**src/rtl/rhd_pkg.sv**
```systemverilog
// Shared opcodes, ROM map and command classification for the RHD2000 SPI responder.
package rhd_pkg;

    typedef enum logic [2:0] {
        CMD_CONVERT,
        CMD_CALIBRATE,
        CMD_CLEAR,
        CMD_WRITE,
        CMD_READ,
        CMD_OTHER
    } cmd_kind_t;

    localparam logic [1:0]  OP_CONVERT   = 2'b00;
    localparam logic [1:0]  OP_WRITE     = 2'b10;
    localparam logic [1:0]  OP_READ      = 2'b11;
    localparam logic [15:0] OP_CALIBRATE = 16'h5500;
    localparam logic [15:0] OP_CLEAR     = 16'h6A00;

    localparam int unsigned NUM_RW_REGS    = 40;
    localparam logic [5:0]  ROM_INTAN_BASE = 6'd40;
    localparam logic [5:0]  ROM_ZERO       = 6'd59;
    localparam logic [5:0]  ROM_DIE_REV    = 6'd60;
    localparam logic [5:0]  ROM_UNIPOLAR   = 6'd61;
    localparam logic [5:0]  ROM_NUM_AMPS   = 6'd62;
    localparam logic [5:0]  ROM_CHIP_ID    = 6'd63;

    function automatic logic [7:0] intan_byte(input logic [2:0] idx);
        logic [7:0] b;
        case (idx)
            3'd0:    b = 8'h49;
            3'd1:    b = 8'h4E;
            3'd2:    b = 8'h54;
            3'd3:    b = 8'h41;
            default: b = 8'h4E;
        endcase
        return b;
    endfunction

    function automatic cmd_kind_t classify(input logic [15:0] cmd);
        cmd_kind_t kind;
        case (cmd[15:14])
            OP_CONVERT: kind = CMD_CONVERT;
            OP_WRITE:   kind = CMD_WRITE;
            OP_READ:    kind = CMD_READ;
            default: begin
                if (cmd == OP_CALIBRATE)  kind = CMD_CALIBRATE;
                else if (cmd == OP_CLEAR) kind = CMD_CLEAR;
                else                      kind = CMD_OTHER;
            end
        endcase
        return kind;
    endfunction

endpackage

```
**src/rtl/rhd_spi_shifter.sv**
```systemverilog
// SPI slave front end: input synchronizers, edge detection, 16-bit shift in/out,
// and end-of-frame strobes.
module rhd_spi_shifter (
    input  logic        clk,
    input  logic        rstn,
    input  logic        sclk,
    input  logic        mosi,
    input  logic        cs,
    input  logic [15:0] tx_word,
    output logic        miso_raw,
    output logic        frame_end,
    output logic [15:0] rx_word,
    output logic        frame_error
);

    logic [1:0]  sclk_sync, mosi_sync, cs_sync;
    logic        sclk_q, cs_q, in_frame;
    logic        sclk_rise, sclk_fall, cs_rise, cs_fall;
    logic [4:0]  bit_cnt;
    logic [15:0] rx_shift, tx_shift;

    // CS sync resets low: a frame already running at reset release is never
    // joined, because in_frame only sets on an observed CS fall.
    always_ff @(posedge clk or negedge rstn) begin
        if (!rstn) begin
            sclk_sync <= '0;
            mosi_sync <= '0;
            cs_sync   <= '0;
            sclk_q    <= 1'b0;
            cs_q      <= 1'b0;
        end else begin
            sclk_sync <= {sclk_sync[0], sclk};
            mosi_sync <= {mosi_sync[0], mosi};
            cs_sync   <= {cs_sync[0], cs};
            sclk_q    <= sclk_sync[1];
            cs_q      <= cs_sync[1];
        end
    end

    assign sclk_rise = sclk_sync[1] & ~sclk_q;
    assign sclk_fall = ~sclk_sync[1] & sclk_q;
    assign cs_rise   = cs_sync[1] & ~cs_q;
    assign cs_fall   = ~cs_sync[1] & cs_q;
    assign frame_end = cs_rise & in_frame & (bit_cnt == 5'd16);

    always_ff @(posedge clk or negedge rstn) begin
        if (!rstn) begin
            in_frame    <= 1'b0;
            bit_cnt     <= '0;
            rx_shift    <= '0;
            tx_shift    <= '0;
            frame_error <= 1'b0;
        end else begin
            frame_error <= 1'b0;
            if (cs_fall) begin
                in_frame <= 1'b1;
                bit_cnt  <= '0;
                tx_shift <= tx_word;
            end else if (cs_rise) begin
                in_frame    <= 1'b0;
                frame_error <= in_frame & (bit_cnt != 5'd16);
            end else if (in_frame) begin
                if (sclk_rise && bit_cnt != 5'd16) begin
                    rx_shift <= {rx_shift[14:0], mosi_sync[1]};
                    bit_cnt  <= bit_cnt + 5'd1;
                end
                if (sclk_fall) begin
                    tx_shift <= {tx_shift[14:0], 1'b0};
                end
            end
        end
    end

    assign rx_word  = rx_shift;
    assign miso_raw = tx_shift[15];

endmodule

```
**src/rtl/rhd_spi_responder.sv**
```systemverilog
// RHD2000-style SPI responder: command decode, 64x8 register map, two-frame
// result pipeline and optional MISO delay line.
module rhd_spi_responder #(
    parameter logic [15:0] STARTING_SEED   = 16'd0,
    parameter int unsigned NUM_CHANNELS    = 64,
    parameter logic [7:0]  CHIP_ID         = 8'd4,
    parameter int unsigned MISO_DELAY_CLKS = 0
) (
    input  logic        clk,
    input  logic        rstn,
    input  logic        SCLK,
    input  logic        MOSI,
    input  logic        CS,
    output logic        MISO,
    output logic        frame_done,
    output logic [15:0] last_cmd,
    output logic        frame_error
);
    import rhd_pkg::*;

    logic        miso_raw, frame_end;
    logic [15:0] rx_word, res1, res2, result;
    logic [7:0]  regs [NUM_RW_REGS];
    logic [7:0]  rd_data;
    logic [5:0]  addr;
    cmd_kind_t   kind;
    // Only the low byte of the CONVERT counter is ever visible, so an 8-bit
    // counter wraps identically to the 16-bit one.
    logic [7:0]  conv_cnt, cnt_next;

    rhd_spi_shifter u_shifter (
        .clk         (clk),
        .rstn        (rstn),
        .sclk        (SCLK),
        .mosi        (MOSI),
        .cs          (CS),
        .tx_word     (res2),
        .miso_raw    (miso_raw),
        .frame_end   (frame_end),
        .rx_word     (rx_word),
        .frame_error (frame_error)
    );

    assign addr = rx_word[13:8];
    assign kind = classify(rx_word);

    always_comb begin
        rd_data = '0;
        if ({26'd0, addr} < NUM_RW_REGS) begin
            rd_data = regs[addr];
        end else if (addr <= ROM_INTAN_BASE + 6'd4) begin
            rd_data = intan_byte(3'(addr - ROM_INTAN_BASE));
        end else begin
            case (addr)
                ROM_ZERO:                  rd_data = 8'h00;
                ROM_DIE_REV, ROM_UNIPOLAR: rd_data = 8'h01;
                ROM_NUM_AMPS:              rd_data = 8'(NUM_CHANNELS);
                ROM_CHIP_ID:               rd_data = CHIP_ID;
                default:                   rd_data = 8'h00;
            endcase
        end
    end

    always_comb begin
        result   = '0;
        cnt_next = conv_cnt;
        case (kind)
            CMD_CONVERT: begin
                if ({26'd0, addr} < NUM_CHANNELS)
                    result = STARTING_SEED + {2'b00, addr, 8'h00} + {8'h00, conv_cnt};
                cnt_next = conv_cnt + 8'd1;
            end
            CMD_CLEAR: cnt_next = '0;
            CMD_WRITE: result = {8'hFF, rx_word[7:0]};
            CMD_READ:  result = {8'h00, rd_data};
            default:   result = '0;
        endcase
    end

    always_ff @(posedge clk or negedge rstn) begin
        if (!rstn) begin
            res1       <= '0;
            res2       <= '0;
            last_cmd   <= '0;
            frame_done <= 1'b0;
            conv_cnt   <= '0;
            regs       <= '{default: '0};
        end else begin
            frame_done <= frame_end;
            if (frame_end) begin
                res1     <= result;
                res2     <= res1;
                last_cmd <= rx_word;
                conv_cnt <= cnt_next;
                if (kind == CMD_WRITE && {26'd0, addr} < NUM_RW_REGS)
                    regs[addr] <= rx_word[7:0];
            end
        end
    end

    generate
        if (MISO_DELAY_CLKS == 0) begin : g_no_delay
            assign MISO = miso_raw;
        end else begin : g_delay
            logic [MISO_DELAY_CLKS-1:0] dly;
            always_ff @(posedge clk or negedge rstn) begin
                if (!rstn) begin
                    dly <= '0;
                end else begin
                    dly[0] <= miso_raw;
                    for (int unsigned i = 1; i < MISO_DELAY_CLKS; i++)
                        dly[i] <= dly[i-1];
                end
            end
            assign MISO = dly[MISO_DELAY_CLKS-1];
        end
    endgenerate

endmodule

```
**config.mk**
```make
export PLATFORM = asap7
export DESIGN_NAME = rhd_spi_responder
export DESIGN_NICKNAME = d
export VERILOG_FILES = /design/src/rtl/rhd_pkg.sv /design/src/rtl/rhd_spi_shifter.sv /design/src/rtl/rhd_spi_responder.sv
export SDC_FILE = /design/constraint.sdc
export NUM_CORES = 1
export LEC_CHECK = 0
export BUFFER_PORTS_ARGS = -buffer_cell BUFx2_ASAP7_75t_R
export CAP_MARGIN = 20
export CELL_PAD_IN_SITES_DETAIL_PLACEMENT = 0
export CELL_PAD_IN_SITES_GLOBAL_PLACEMENT = 1
export CORE_UTILIZATION = 50
export CORNER = TC
export CTS_CLUSTER_DIAMETER = 8
export CTS_CLUSTER_SIZE = 20
export DETAILED_ROUTE_END_ITERATION = 10
export PLACE_DENSITY_LB_ADDON = 0.05
export REMOVE_ABC_BUFFERS = 1
export SLEW_MARGIN = 0
export SYNTH_ARGS = -nofsm -noshare
export SYNTH_HDL_FRONTEND = slang
export SYNTH_HIERARCHICAL = 1
export SYNTH_MINIMUM_KEEP_SIZE = 0
export SYNTH_SLANG_ARGS = --single-unit
export TNS_END_PERCENT = 20
```
**constraint.sdc**
```tcl
# times in ps, capacitances in fF
create_clock -name clk -period 700 [get_ports clk]
set_clock_uncertainty 5 [all_clocks]
set_input_delay 70 -clock clk [delete_from_list [all_inputs] [get_ports clk]]
set_output_delay 70 -clock clk [all_outputs]
set_load 0.5 [all_outputs]
```
---- Word-level counts from Yosys, hierarchy flattened ----
Index checks and enable logic that the tools add are counted.
storage, ports and cells
  bits in registers ....................... 424
  bits in latches ......................... 0
  memory bits (writable) .................. 0
  bits in read-only memories .............. 0
  input port bits ......................... 5
  output and inout port bits .............. 19
  word-level logic and storage cells ...... 137
  memories kept ........................... 0
operators by class
  $add $sub $neg .......................... 4
  multiply operators ...................... 0
  div/mod/pow operators ................... 0
  $lt $le $gt $ge ......................... 4
  equality and inequality tests ........... 16
  shift operators ......................... 0
  muxes and demuxes ....................... 27
  bitwise gates (word level) .............. 14
  reductions and logical operators ........ 17
operators by type and width
  kind                  count
  $bwmux 320            1
  $mux 16               4
  $bmux 8 s6            1
  $demux 8 s6           1
  $pmux 16 s3           1
  $mux 8                5
  $eq 16x15->1 const B  2
  $eq 6x6->1 const B    4
  $pmux 7 s3            1
  $mux 5                4
  $pmux 8 s2            1
  $add 14x8->15         1
  $pmux 5 s3            1
  $eq 3x2->1 const B    4
  $reduce_bool 2->1     5
  $pmux 3 s3            1
  $add 8x1->8 const B   1
  $and 1x1->1           7
  $ge 7x7->1 const B    1
  $lt 7x1->1 const B    1
  $not 6->7             1
  $le 6x6->1 const B    1
  $logic_not 3->1       2
  $lt 6x6->1 const B    1
  16 further kinds      30

---- Logic depth before layout (Yosys ltp) ----
Gate-level depths: netlist (run 1).
  depth in word-level cells ............... 7
  mapped depth ............................ 14
  mapped depth without buffers ............ 10

---- Cells and area by module ----
The synthesis (run 1) kept the hierarchy.
modules (own cells, without submodules)
  module             times used  cells an instance  area each (sq um)  seq. area each (sq um)
  rhd_spi_responder  1           2,011              287.386            142.155
  rhd_spi_shifter    1           239                34.846             17.817

---- Worst setup path after synthesis (run 1) ----
OpenSTA, ideal clock, no wires.
  path type ............................... register to register
  start point ............................. register u_shifter.bit_cnt[0]
  end point ............................... register regs[318] in the netlist's numbering
  library setup time ...................... 18.8 ps
  data arrival time ....................... 433.6 ps
  data required time ...................... 676.2 ps
  path slack .............................. 242.5 ps
  stages on the path, launching flop included .. 15
  buffers on the path ..................... 5
  period minus slack after synthesis ...... 457.5 ps
  cells stage by stage .................... DFFASRHQNx1 > INVx2 > OR5x1 > BUFx6f > BUFx12f > OR3x1 > INVx2 > AND3x1 > BUFx6f > INVx2 > OR5x1 > BUFx3 > BUFx4f > NAND2x1 > OA21x2
on the way
  cells in the longest elaborated chain, start to end .. 3
RTL lines
  item                             RTL line                 RTL
  from (decl)                      rhd_spi_shifter.sv:19    logic [4:0] bit_cnt;
  from (signal assigned)           rhd_spi_shifter.sv:65    bit_cnt <= bit_cnt + 5'd1;
  $eq 5x5->1                       rhd_spi_shifter.sv:44    assign frame_end = cs_rise & in_frame & (bit_cnt == 5'd16);
  $and 1x1->1                      rhd_spi_shifter.sv:44
  named net frame_end              rhd_spi_responder.sv:21  logic miso_raw, frame_end;
  $reduce_and 2->1 (no line)       n/a
  to (signal, indexed assignment)  rhd_spi_responder.sv:96  regs[addr] <= rx_word[7:0];
  to (decl)                        rhd_spi_responder.sv:23  logic [7:0] regs [NUM_RW_REGS];
The timed path passes the listed nets, and every way through them passes these cells.
A chain may end at the register's enable or synchronous reset.

---- Worst setup path in the final report (run 1) ----
  start point ............................. register u_shifter.bit_cnt[0]
  end point ............................... register regs[127] in the netlist's numbering
The elaborated chain is that of the path after synthesis.

==> flow_metrics.py, run 1 <==
metrics = {
    "synth": {
        "netlist-cell-type-count": 42,
        "netlist.area_leader.share": 0.496,
        "synth_most_common_cell": "AO21x1_ASAP7_75t_R",
        "synthesis.area_per_instance_um2": 0.143,
        "synth-seq-area-share": 0.496,
        "synth_warnings": 33,
        "syn-cell-area_um2": 322,
        "yosys_most_used_dff": "DFFASRHQNx1_ASAP7_75t_R",
        "synth_async_sr_flop_share": 1.00,
        "synth-seq-cells": 422,
        "synth_cells": 2250,
        "synthTopCellsByCount": "AO21x1_ASAP7_75t_R, DFFASRHQNx1_ASAP7_75t_R, NOR2x1_ASAP7_75t_R, INVx1_ASAP7_75t_R, NAND2x1_ASAP7_75t_R",
        "netlist_top_cells_area": "DFFASRHQNx1_ASAP7_75t_R, AO21x1_ASAP7_75t_R, NOR2x1_ASAP7_75t_R",
        "synth_area_leader_cell": "DFFASRHQNx1_ASAP7_75t_R",
    },
    "die": {
        "core_area_um2": 636,
        "std_cell_rows": 93,
        "dieHeight_um": 27.4,
        "die_width_um": 27.4,
        "overall_die_area_um2": 750,
        "io_pins": 24,
        "floorplan.initialDensity": 0.507,
    },
    "global_route": {
        "total_overflow_reported_by_the_global_router": 0,
        "grt_start_max_net_pins": 93,
        "grt_pass1_vias": 18700,
        "wire_length_of_the_first_global_routing_pass_um": 11200,
        "grt_usage": 0.118,
    },
    "job": {
        "max_cap_viols": 0,
    },
    "placement": {
        "hpwlAfterDp_um": 4500,
        "buffer_ports.inserted": 23,
        "post-place-ws_ps": 146,
        "place_area_um2": 334,
        "gp_congestion": 0.562,
    },
    "drt": {
        "detailroute.via_count": 21800,
        "detail-route-antenna-nets": 0,
        "dr.pass1.iters": 6,
        "vias_per_cell": 7.74,
        "routedWlPerCell_um": 2.66,
        "detail_route.iter0.violations": 548,
        "drt-total-wl_um": 7500,
        "route.detailed.drc": 0,
    },
    "pwr": {
        "power_report.internal_total_mw": 1.07,
        "leakagePower_nw": 254,
        "peakVddDrop_uv": 2440,
        "combPwrFrac": 0.397,
        "power_density_mw_per_mm2": 5430,
        "share_clk_of_total_power": 0.367,
        "power.switching_fraction": 0.439,
        "power.sequential.fraction": 0.236,
        "net-switching-power_uw": 836,
    },
    "cells_and_area": {
        "antenna_cells": 0,
        "layout.nets": 2564,
        "multiInputGateArea_um2": 134,
        "sequential_cell_area_um2": 160,
        "final_layout_size_suffix_gt1_frac": 0.164,
        "syn2layout_area_growth_pct": 8.80,
        "layout.filler_cells": 3457,
        "postLayoutCellArea_um2": 351,
    },
    "critical_path": {
        "startpoint_to_endpoint_class_of_the_critical_path": "reg -> reg",
        "endpoint_kind": "register",
        "worst_path_largest_cell_delay_ps": 98,
        "cp.required_ps": 775,
        "critical_path.slowest_cell": "AND3x1_ASAP7_75t_R",
        "cp_cell_sequence": "INVx2 -> OR5x1 -> BUFx3 -> OR3x1 -> INVx2 -> AND3x1 -> AND3x1 -> AND3x1 -> NOR2x1 -> AO21x1",
        "path_common_cell": "AND3x1_ASAP7_75t_R",
        "timing.critical_path.arrival_ps": 640,
        "critical_path.startpoint_type": "register",
        "largest_fanout_of_any_net_on_the_critical_path": 20,
    },
    "clocking": {
        "cts_max_level": 2,
        "post_cts_gate_resize_count": 0,
        "tritoncts": "built",
        "clk-insertion-delay-late_ps": 94,
        "cts.root.buffer_cell": "BUFx8_ASAP7_75t_R",
        "cts_buffer_depth": 3,
        "numClockSinks": 422,
        "cts_buffers": 37,
        "cts.clk_slew.worst_paths_ps": 13,
    },
    "timing": {
        "fin_tns_setup_ps": 0,
        "timing.final.hold_violations": 0,
        "relative_slew_margins": 0.207,
        "final.hold.worst_slack_ps": 9.42,
        "final_max_slew_violation_count": 0,
        "timing.final.crit_share": 0.806,
        "layout_setup_ws_ps": 136,
        "rsz_0062_raised_after_global_routing": "false",
        "setup_violations": 0,
        "worstMarginPinSlew_ps": 254,
        "fin_crit_ps": 564,
        "max_clock_freq_mhz": 1770,
    },
    "min_path": {
        "timing.hold.worst.class": "in -> reg",
    },
    "status": {
        "run_status": "finished, final reports clean",
    },
}
## flip-flops by register name (all words and copies together) (netlist names), 2 cells and up
register             cells
u_shifter/sclk_sync      2
res2                    15
res1                    15
u_shifter/rx_word       16
conv_cnt                 8
u_shifter/mosi_sync      2
regs                   320
last_cmd                16
u_shifter/tx_shift      16
u_shifter/cs_sync        2
u_shifter/bit_cnt        5
## cell usage in the layout, fill, tap and decap left out, drive strengths merged, types with 20 or more instances in the layout
cell	count
AND3	65
DFFASRHQN	422
OR3	48
OR2	20
AND2	65
OA21	80
OAI21	23
BUF	102
TIEHI	422
AO21	436
NOR2	320
AO221	30
NAND2	120
INV	223
OA211	104
## metrics by stage
stage	utilization	power, mW	instances
after floorplan	-	1.12	2461
after global placement	0.524	1.20	2745
after detailed placement	0.524	1.21	2745
after CTS	0.551	1.90	2816
after global routing	0.551	1.96	2817
final	0.551	1.90	2817
## final cells by class
cell class / count / area share
clock buffers: 43 / 0.0342
multi-input cells: 1405 / 0.383
tie cells: 422 / 0.0527
well taps: 233 / 0.0194
clock inverters: 21 / 0.0129
repair buffers: 59 / 0.0142
flip-flops and latches: 422 / 0.456
inverters: 212 / 0.0273
## path summary, 6_finish.rpt
path                       slack (ps)                     end  depth (start not counted)              startpoint
setup / recovery                  136               regs[127]                         10    u_shifter/bit_cnt[0]
max in group asynchronous         484                regs[57]                          4                    rstn
hold reg to reg                    42  u_shifter/mosi_sync[1]                          1  u_shifter/mosi_sync[0]
min in group asynchronous          11    u_shifter/bit_cnt[3]                          3                    rstn
setup reg to reg                  136               regs[127]                         10    u_shifter/bit_cnt[0]
hold / removal                      9  u_shifter/mosi_sync[0]                          3                    MOSI
## metal layers
layer | vias to the layer above | wire length, um | global-route usage
M2 | 12700 | 2920 | 0.298
M7 | - | 0 | 0
M3 | 1305 | 3760 | 0.243
M5 | 0 | 85 | 0.0127
M6 | 0 | 0 | 0
M4 | 81 | 739 | 0.0218
M1 | 7679 | - | -
## what timing repair did
action	4_1_cts	5_1_grt
endpoints found under the hold margin	79	13
setup buffers	0	0
hold buffers	7	1
## critical path, delay by kind of cell (launching register included)
family	cells	cell delay, ps
DFF	1	71
AOI/OAI and AO/OA	1	26
and+or+nand+nor	6	372
buffers and inverters	3	62
## power groups by stage
stage / Sequential (mW) / Clock [mW] / Combinational [mW]
floorplan: 0.457 / 0 / 0.664
global placement: 0.459 / 0 / 0.746
detailed placement: 0.459 / 0 / 0.747
CTS: 0.449 / 0.704 / 0.750
global route: 0.449 / 0.727 / 0.788
finish: 0.449 / 0.699 / 0.755
## cells by family (layout without fill, tap and decap cells)
kind of cell	Yosys count	after routing	share of synthesized area
flip-flops	422	422	0.496
buffers and inverters	421	335	0.0865
other	2	422	0.000271
AND/OR/NAND/NOR	661	661	0.181
AO/OA/AOI/OAI	740	740	0.233
XOR/XNOR	4	4	0.00204
Power figures use the tool's default switching activity.
==> run 2: changes to the inputs <==
==> constraint.sdc (replaced) <==
# times in ps, capacitances in fF
create_clock -name clk -period 550 [get_ports clk]
set_clock_uncertainty 5 [all_clocks]
set_input_delay 55 -clock clk [delete_from_list [all_inputs] [get_ports clk]]
set_output_delay 55 -clock clk [all_outputs]
set_load 0.5 [all_outputs]
==> run 2 against run 1 <==
  * Count of clock-buffer cells in the layout down 3
  * Sequential share of layout area increased by 0.057 points
  * Wire length fell by 2.5%
  * Clock power is 25% higher
  * Register-to-register slack got worse by 64 ps
  * Critical path type unchanged
  * Largest cell class unchanged
  * Highest routed layer unchanged
==> flow_metrics.py, run 2 (synthesis results as in run 1) <==
metrics = {
    "timing": {
        "relative_slew_margins": 0.116,
        "worstMarginPinSlew_ps": 283,
        "timing.final.hold_violations": 0,
        "timing.final.crit_share": 0.870,
        "final_max_slew_violation_count": 0,
        "fin_crit_ps": 478,
        "rsz_0062_raised_after_global_routing": "false",
        "fin_tns_setup_ps": 0,
        "final.hold.worst_slack_ps": 9.51,
        "max_clock_freq_mhz": 2090,
        "setup_violations": 0,
    },
    "global_route": {
        "grt_usage": 0.115,
        "wire_length_of_the_first_global_routing_pass_um": 11100,
        "grt_start_max_net_pins": 120,
        "total_overflow_reported_by_the_global_router": 0,
        "grt_pass1_vias": 18800,
    },
    "die": {
        "io_pins": 24,
        "overall_die_area_um2": 750,
        "die_width_um": 27.4,
        "floorplan.initialDensity": 0.507,
        "dieHeight_um": 27.4,
        "std_cell_rows": 93,
        "core_area_um2": 636,
    },
    "cells_and_area": {
        "leading_cell_type_in_the_layout_fill_and_taps_excluded": "AO21x1_ASAP7_75t_R",
        "largest_register_ff_count": 320,
        "layout.filler_cells": 3420,
        "antenna_cells": 0,
        "syn2layout_area_growth_pct": 8.66,
        "layout.nets": 2570,
        "max_flop_register": "regs",
        "multiInputGateArea_um2": 134,
        "finalCoreUtilization": 0.551,
        "final_layout_size_suffix_gt1_frac": 0.166,
        "fin_cells": 2822,
        "sequential_cell_area_um2": 160,
        "commonest_cells_after_routing_fill_and_taps_aside": "AO21x1_ASAP7_75t_R, DFFASRHQNx1_ASAP7_75t_R, TIEHIx1_ASAP7_75t_R, NOR2x1_ASAP7_75t_R, INVx1_ASAP7_75t_R",
    },
    "critical_path": {
        "worst-r2r-setup-slack_ps": 72,
        "critical_path.slowest_cell": "AND3x1_ASAP7_75t_R",
        "timing.critical_path.arrival_ps": 553,
        "cp.required_ps": 624,
        "critical_path.startpoint_type": "register",
        "reg2reg_from": "u_shifter/bit_cnt[0]",
        "worst-r2r-cell-count": 10,
        "critPathTopFamily": "simple AND/OR/NAND/NOR gates",
        "worstPathBufferInverterCount": 3,
        "worst_path_largest_cell_delay_ps": 86,
        "endpoint_kind": "register",
        "worst_r2r_endpoint": "regs[63]",
        "largest_fanout_of_any_net_on_the_critical_path": 19,
        "cp_cell_sequence": "INVx2 -> OR5x1 -> OR3x1 -> INVx2 -> AND3x1 -> BUFx3 -> AND2x2 -> AND3x1 -> NOR2x1 -> AO21x1",
        "startpoint_to_endpoint_class_of_the_critical_path": "reg -> reg",
    },
    "status": {
        "run_status": "finished, final reports clean",
    },
    "placement": {
        "hpwlAfterDp_um": 4520,
        "placedCellCount": 2748,
        "gp_congestion": 0.564,
        "buffer_ports.inserted": 23,
    },
    "pwr": {
        "leakagePower_nw": 255,
        "combPwrFrac": 0.396,
        "share_clk_of_total_power": 0.365,
        "net-switching-power_mw": 1.04,
        "power_density_mw_per_mm2": 6840,
        "power_report.internal_total_mw": 1.35,
        "power.switching_fraction": 0.436,
        "peakVddDrop_uv": 3710,
        "power.sequential.fraction": 0.239,
    },
    "clocking": {
        "cts_buffer_depth": 3,
        "cts_buffers": 36,
        "clk-insertion-delay-late_ps": 94,
        "cts_max_level": 2,
        "tritoncts": "built",
        "cts.root.buffer_cell": "BUFx8_ASAP7_75t_R",
        "numClockSinks": 422,
        "cts.clk_slew.worst_paths_ps": 16,
    },
    "drt": {
        "detailroute.via_count": 21600,
        "detail-route-antenna-nets": 0,
        "routedWlPerCell_um": 2.59,
        "vias_per_cell": 7.65,
        "drt-total-wl_um": 7310,
        "detail_route.iter0.violations": 675,
        "route.detailed.drc": 0,
        "dr.pass1.iters": 4,
    },
    "job": {
        "max_cap_viols": 0,
    },
    "min_path": {
        "timing.hold.worst.class": "in -> async",
    },
}
==> run 2: what timing repair did <==
action | in CTS | in global routing
endpoints found under the setup margin | 0 | 0
gates resized for setup | 0 | 0
hold endpoints to repair | 57 | 1
setup buffers | 0 | 0
hold buffers | 11 | 1
==> run 2: how the worst max path moves through the flow <==
stage                    startpoint   endpoint  slack (ps)  cells past startpoint
6_report       u_shifter/bit_cnt[0]   regs[63]          72                     10
5_1_grt        u_shifter/bit_cnt[0]  regs[213]          57                     10
4_1_cts        u_shifter/bit_cnt[0]   regs[63]          76                     10
3_5_place_dp   u_shifter/bit_cnt[0]   regs[63]          86                     10
3_3_place_gp   u_shifter/bit_cnt[0]   regs[59]          92                     10
2_1_floorplan  u_shifter/rx_word[9]    res1[4]        -947                      7
==> run 2: final cells by class <==
class	instances	area share
Tie cell	422	0.0527
Clock inverter	22	0.0100
Sequential cell	422	0.457
Inverter	212	0.0274
Clock buffer	40	0.0334
Multi-Input combinational cell	1405	0.384
Tap cell	233	0.0194
Timing Repair Buffer	66	0.0167
==> run 2: layer usage <==
layer / share of wire / global-route usage / wire [um] / vias up
M5: 0.013 / 0.0131 / 96 / 0
M7: 0 / 0 / 0 / -
M4: 0.092 / 0.0201 / 674 / 84
M6: 0 / 0 / 0 / 0
M1: - / - / - / 7691
M3: 0.49 / 0.234 / 3600 / 1249
M2: 0.40 / 0.297 / 2940 / 12600
==> run 2: worst register-to-register path: cells and delay by family (launching register included) <==
| family | cells | stage delay (ps) |
|---|---|---|
| buffers and inverters | 3 | 74 |
| AO/OA/AOI/OAI | 1 | 27 |
| flip-flops | 1 | 72 |
| AND/OR/NAND/NOR | 6 | 289 |
==> run 2: power by group through the flow <==
stage / combinational [mW] / clock, mW / sequential (mW)
6_report: 0.949 / 0.874 / 0.572
2_1_floorplan: 0.797 / 0 / 0.581
4_1_cts: 0.946 / 0.880 / 0.573
5_1_grt: 0.993 / 0.909 / 0.572
3_5_place_dp: 0.942 / 0 / 0.584
3_3_place_gp: 0.942 / 0 / 0.584
==> run 2: stage by stage <==
step           setup slack, ps  area (um^2)  total power, mW
2_1_floorplan             -947          322             1.38
6_report                  71.7          350             2.40
3_5_place_dp              86.3          334             1.53
3_3_place_gp              92.4          334             1.53
5_1_grt                   57.3          350             2.48
4_1_cts                   76.2          350             2.40
==> run 3: changes to the inputs <==
--- a/config.mk
+++ b/config.mk
@@ -14,7 +14,8 @@
 export CTS_CLUSTER_DIAMETER = 8
 export CTS_CLUSTER_SIZE = 20
 export DETAILED_ROUTE_END_ITERATION = 10
-export PLACE_DENSITY_LB_ADDON = 0.05
+export GPL_ROUTABILITY_DRIVEN = 0
+export PLACE_DENSITY = 0.81
 export REMOVE_ABC_BUFFERS = 1
 export SLEW_MARGIN = 0
 export SYNTH_ARGS = -nofsm -noshare
@@ -22,4 +23,4 @@
 export SYNTH_HIERARCHICAL = 1
 export SYNTH_MINIMUM_KEEP_SIZE = 0
 export SYNTH_SLANG_ARGS = --single-unit
-export TNS_END_PERCENT = 20
+export TNS_END_PERCENT = 5
==> run 3 against run 2 <==
  * Hold slack improved by 1.7 ps
  * Die area did not move
  * Wire length rose by 1.1%
  * Non-clock buffer count rose by 4
  * Clock power barely moved
  * Sequential share of layout area fell by 0.055 points
  * Cell count barely moved
  * Sequential cell count did not move
  * Sequential power barely moved
  * First-iteration DRC count rose by 11%
  * Count of clock-buffer cells in the layout rose by 10
  * Register-to-register slack improved by 9 ps
  * Largest power group unchanged
==> flow_metrics.py, run 3 (synthesis results as in run 1) <==
metrics = {
    "cells_and_area": {
        "layout.nets": 2572,
        "antenna_cells": 0,
        "commonest_cells_after_routing_fill_and_taps_aside": "AO21x1_ASAP7_75t_R, DFFASRHQNx1_ASAP7_75t_R, TIEHIx1_ASAP7_75t_R, NOR2x1_ASAP7_75t_R, INVx1_ASAP7_75t_R",
        "fin_cells": 2824,
        "sequential_cell_area_um2": 160,
        "multiInputGateArea_um2": 134,
        "final_layout_size_suffix_gt1_frac": 0.165,
        "syn2layout_area_growth_pct": 8.79,
        "largest_register_ff_count": 320,
        "layout.filler_cells": 3298,
        "max_flop_register": "regs",
        "leading_cell_type_in_the_layout_fill_and_taps_excluded": "AO21x1_ASAP7_75t_R",
    },
    "pwr": {
        "leakagePower_nw": 256,
        "combPwrFrac": 0.401,
        "power_report.internal_total_mw": 1.39,
        "power.sequential.fraction": 0.237,
        "peakVddDrop_uv": 2830,
        "net-switching-power_mw": 1.02,
        "share_clk_of_total_power": 0.362,
        "power.switching_fraction": 0.425,
        "power_density_mw_per_mm2": 6880,
        "power.total_mw": 2.41,
    },
    "timing": {
        "max_clock_freq_mhz": 2130,
        "relative_slew_margins": 0.302,
        "setup_violations": 0,
        "fin_tns_setup_ps": 0,
        "fin_crit_ps": 469,
        "timing.final.crit_share": 0.853,
        "rsz_0062_raised_after_global_routing": "false",
        "layout_setup_ws_ps": 81.0,
        "timing.final.hold_violations": 0,
        "worstMarginPinSlew_ps": 223,
        "final_max_slew_violation_count": 0,
    },
    "placement": {
        "post-place-ws_ps": 93.9,
        "hpwlAfterDp_um": 4550,
        "buffer_ports.inserted": 23,
        "placedCellCount": 2753,
    },
    "clocking": {
        "numClockSinks": 422,
        "clk-insertion-delay-late_ps": 93,
        "cts_buffers": 34,
        "cts_max_level": 2,
        "cts.clk_slew.worst_paths_ps": 14,
        "cts_buffer_depth": 3,
        "cts.root.buffer_cell": "BUFx8_ASAP7_75t_R",
        "postCtsSetupRepairBufs": 0,
        "tritoncts": "built",
    },
    "drt": {
        "dr.pass1.iters": 4,
        "detailroute.via_count": 22100,
        "drt-total-wl_um": 7390,
        "route.detailed.drc": 0,
        "route.m4.wl_um": 883,
        "detail-route-antenna-nets": 0,
        "top_signal_layer_used": "M6",
        "vias_per_cell": 7.84,
        "wl_m2_um": 2730,
        "detail_route.iter0.violations": 750,
        "routedWlPerCell_um": 2.62,
        "routed-wl-m3_um": 3670,
    },
    "critical_path": {
        "worst-r2r-cell-count": 10,
        "timing.critical_path.arrival_ps": 544,
        "cp-startpoint": "u_shifter/bit_cnt[0]",
        "reg2reg_from": "u_shifter/bit_cnt[0]",
        "startpoint_to_endpoint_class_of_the_critical_path": "reg -> reg",
        "critical_path.startpoint_type": "register",
        "endpoint_kind": "register",
        "worst-r2r-setup-slack_ps": 81,
        "crit_end": "regs[21]",
        "worst_r2r_endpoint": "regs[21]",
        "largest_fanout_of_any_net_on_the_critical_path": 19,
        "cp.required_ps": 625,
    },
    "die": {
        "overall_die_area_um2": 750,
        "core_area_um2": 636,
        "floorplan.initialDensity": 0.507,
        "io_pins": 24,
        "die_width_um": 27.4,
        "dieHeight_um": 27.4,
        "std_cell_rows": 93,
    },
    "global_route": {
        "grt_start_max_net_pins": 114,
        "wire_length_of_the_first_global_routing_pass_um": 11200,
        "total_overflow_reported_by_the_global_router": 0,
        "grt_pass1_vias": 19000,
        "grt_usage": 0.116,
    },
    "min_path": {
        "timing.hold.worst.class": "in -> reg",
        "hold-path-cell-count": 4,
    },
    "job": {
        "max_cap_viols": 0,
    },
    "status": {
        "run_status": "finished, final reports clean",
    },
}
run 3: repair_timing:
action / in CTS / in global routing
hold buffers: 11 / 0
hold endpoints to repair: 87 / 0
setup endpoints to repair: 0 / 0
run 3: worst min path at each step:
stage	end	slack [ps]	start
2_1_floorplan	conv_cnt[0]	29	rstn
3_3_place_gp	u_shifter/mosi_sync[1]	44	u_shifter/mosi_sync[0]
3_5_place_dp	u_shifter/cs_sync[1]	44	u_shifter/cs_sync[0]
4_1_cts	u_shifter/cs_sync[0]	7	CS
5_1_grt	u_shifter/mosi_sync[0]	7	MOSI
6_report	u_shifter/mosi_sync[0]	11	MOSI
run 3: per-layer routing:
metal  up-vias  track usage
M2       12700        0.295
M3        1652        0.239
M7           -            0
M1        7694            -
M5           4       0.0161
M6           0            0
M4         119       0.0178
run 3: final cells by class:
type / instances / area share
tie cells: 422 / 0.0527
clock buffers: 50 / 0.0373
clock inverters: 10 / 0.00549
multi-input cells: 1405 / 0.383
inverters: 212 / 0.0271
repair buffers: 70 / 0.0186
well taps: 233 / 0.0194
flip-flops and latches: 422 / 0.456
run 3: stage by stage:
step / utilization / hold slack (ps) / cell area [um^2]
after floorplan: - / 28.8 / 322
after global placement: 0.526 / 43.6 / 335
after detailed placement: 0.526 / 43.8 / 335
after CTS: 0.551 / 6.55 / 351
after global routing: 0.551 / 6.68 / 351
final: 0.551 / 11.2 / 351
run 3: power by group through the flow:
stage	Sequential, mW	Combinational (mW)	Clock (mW)
finish	0.571	0.968	0.873
global route	0.571	1.01	0.906
CTS	0.571	0.960	0.877
detailed placement	0.583	0.955	0
global placement	0.583	0.955	0
floorplan	0.581	0.797	0
run 3: worst max-delay path, stage by stage (launching register included):
cell	delay (ps)
DFFASRHQNx1_ASAP7_75t_R	72
INVx2_ASAP7_75t_R	16
OR5x1_ASAP7_75t_R	52
OR3x1_ASAP7_75t_R	35
INVx2_ASAP7_75t_R	13
AND3x1_ASAP7_75t_R	36
BUFx3_ASAP7_75t_R	46
AND2x2_ASAP7_75t_R	35
AND3x1_ASAP7_75t_R	83
NOR2x1_ASAP7_75t_R	27
AO21x1_ASAP7_75t_R	27
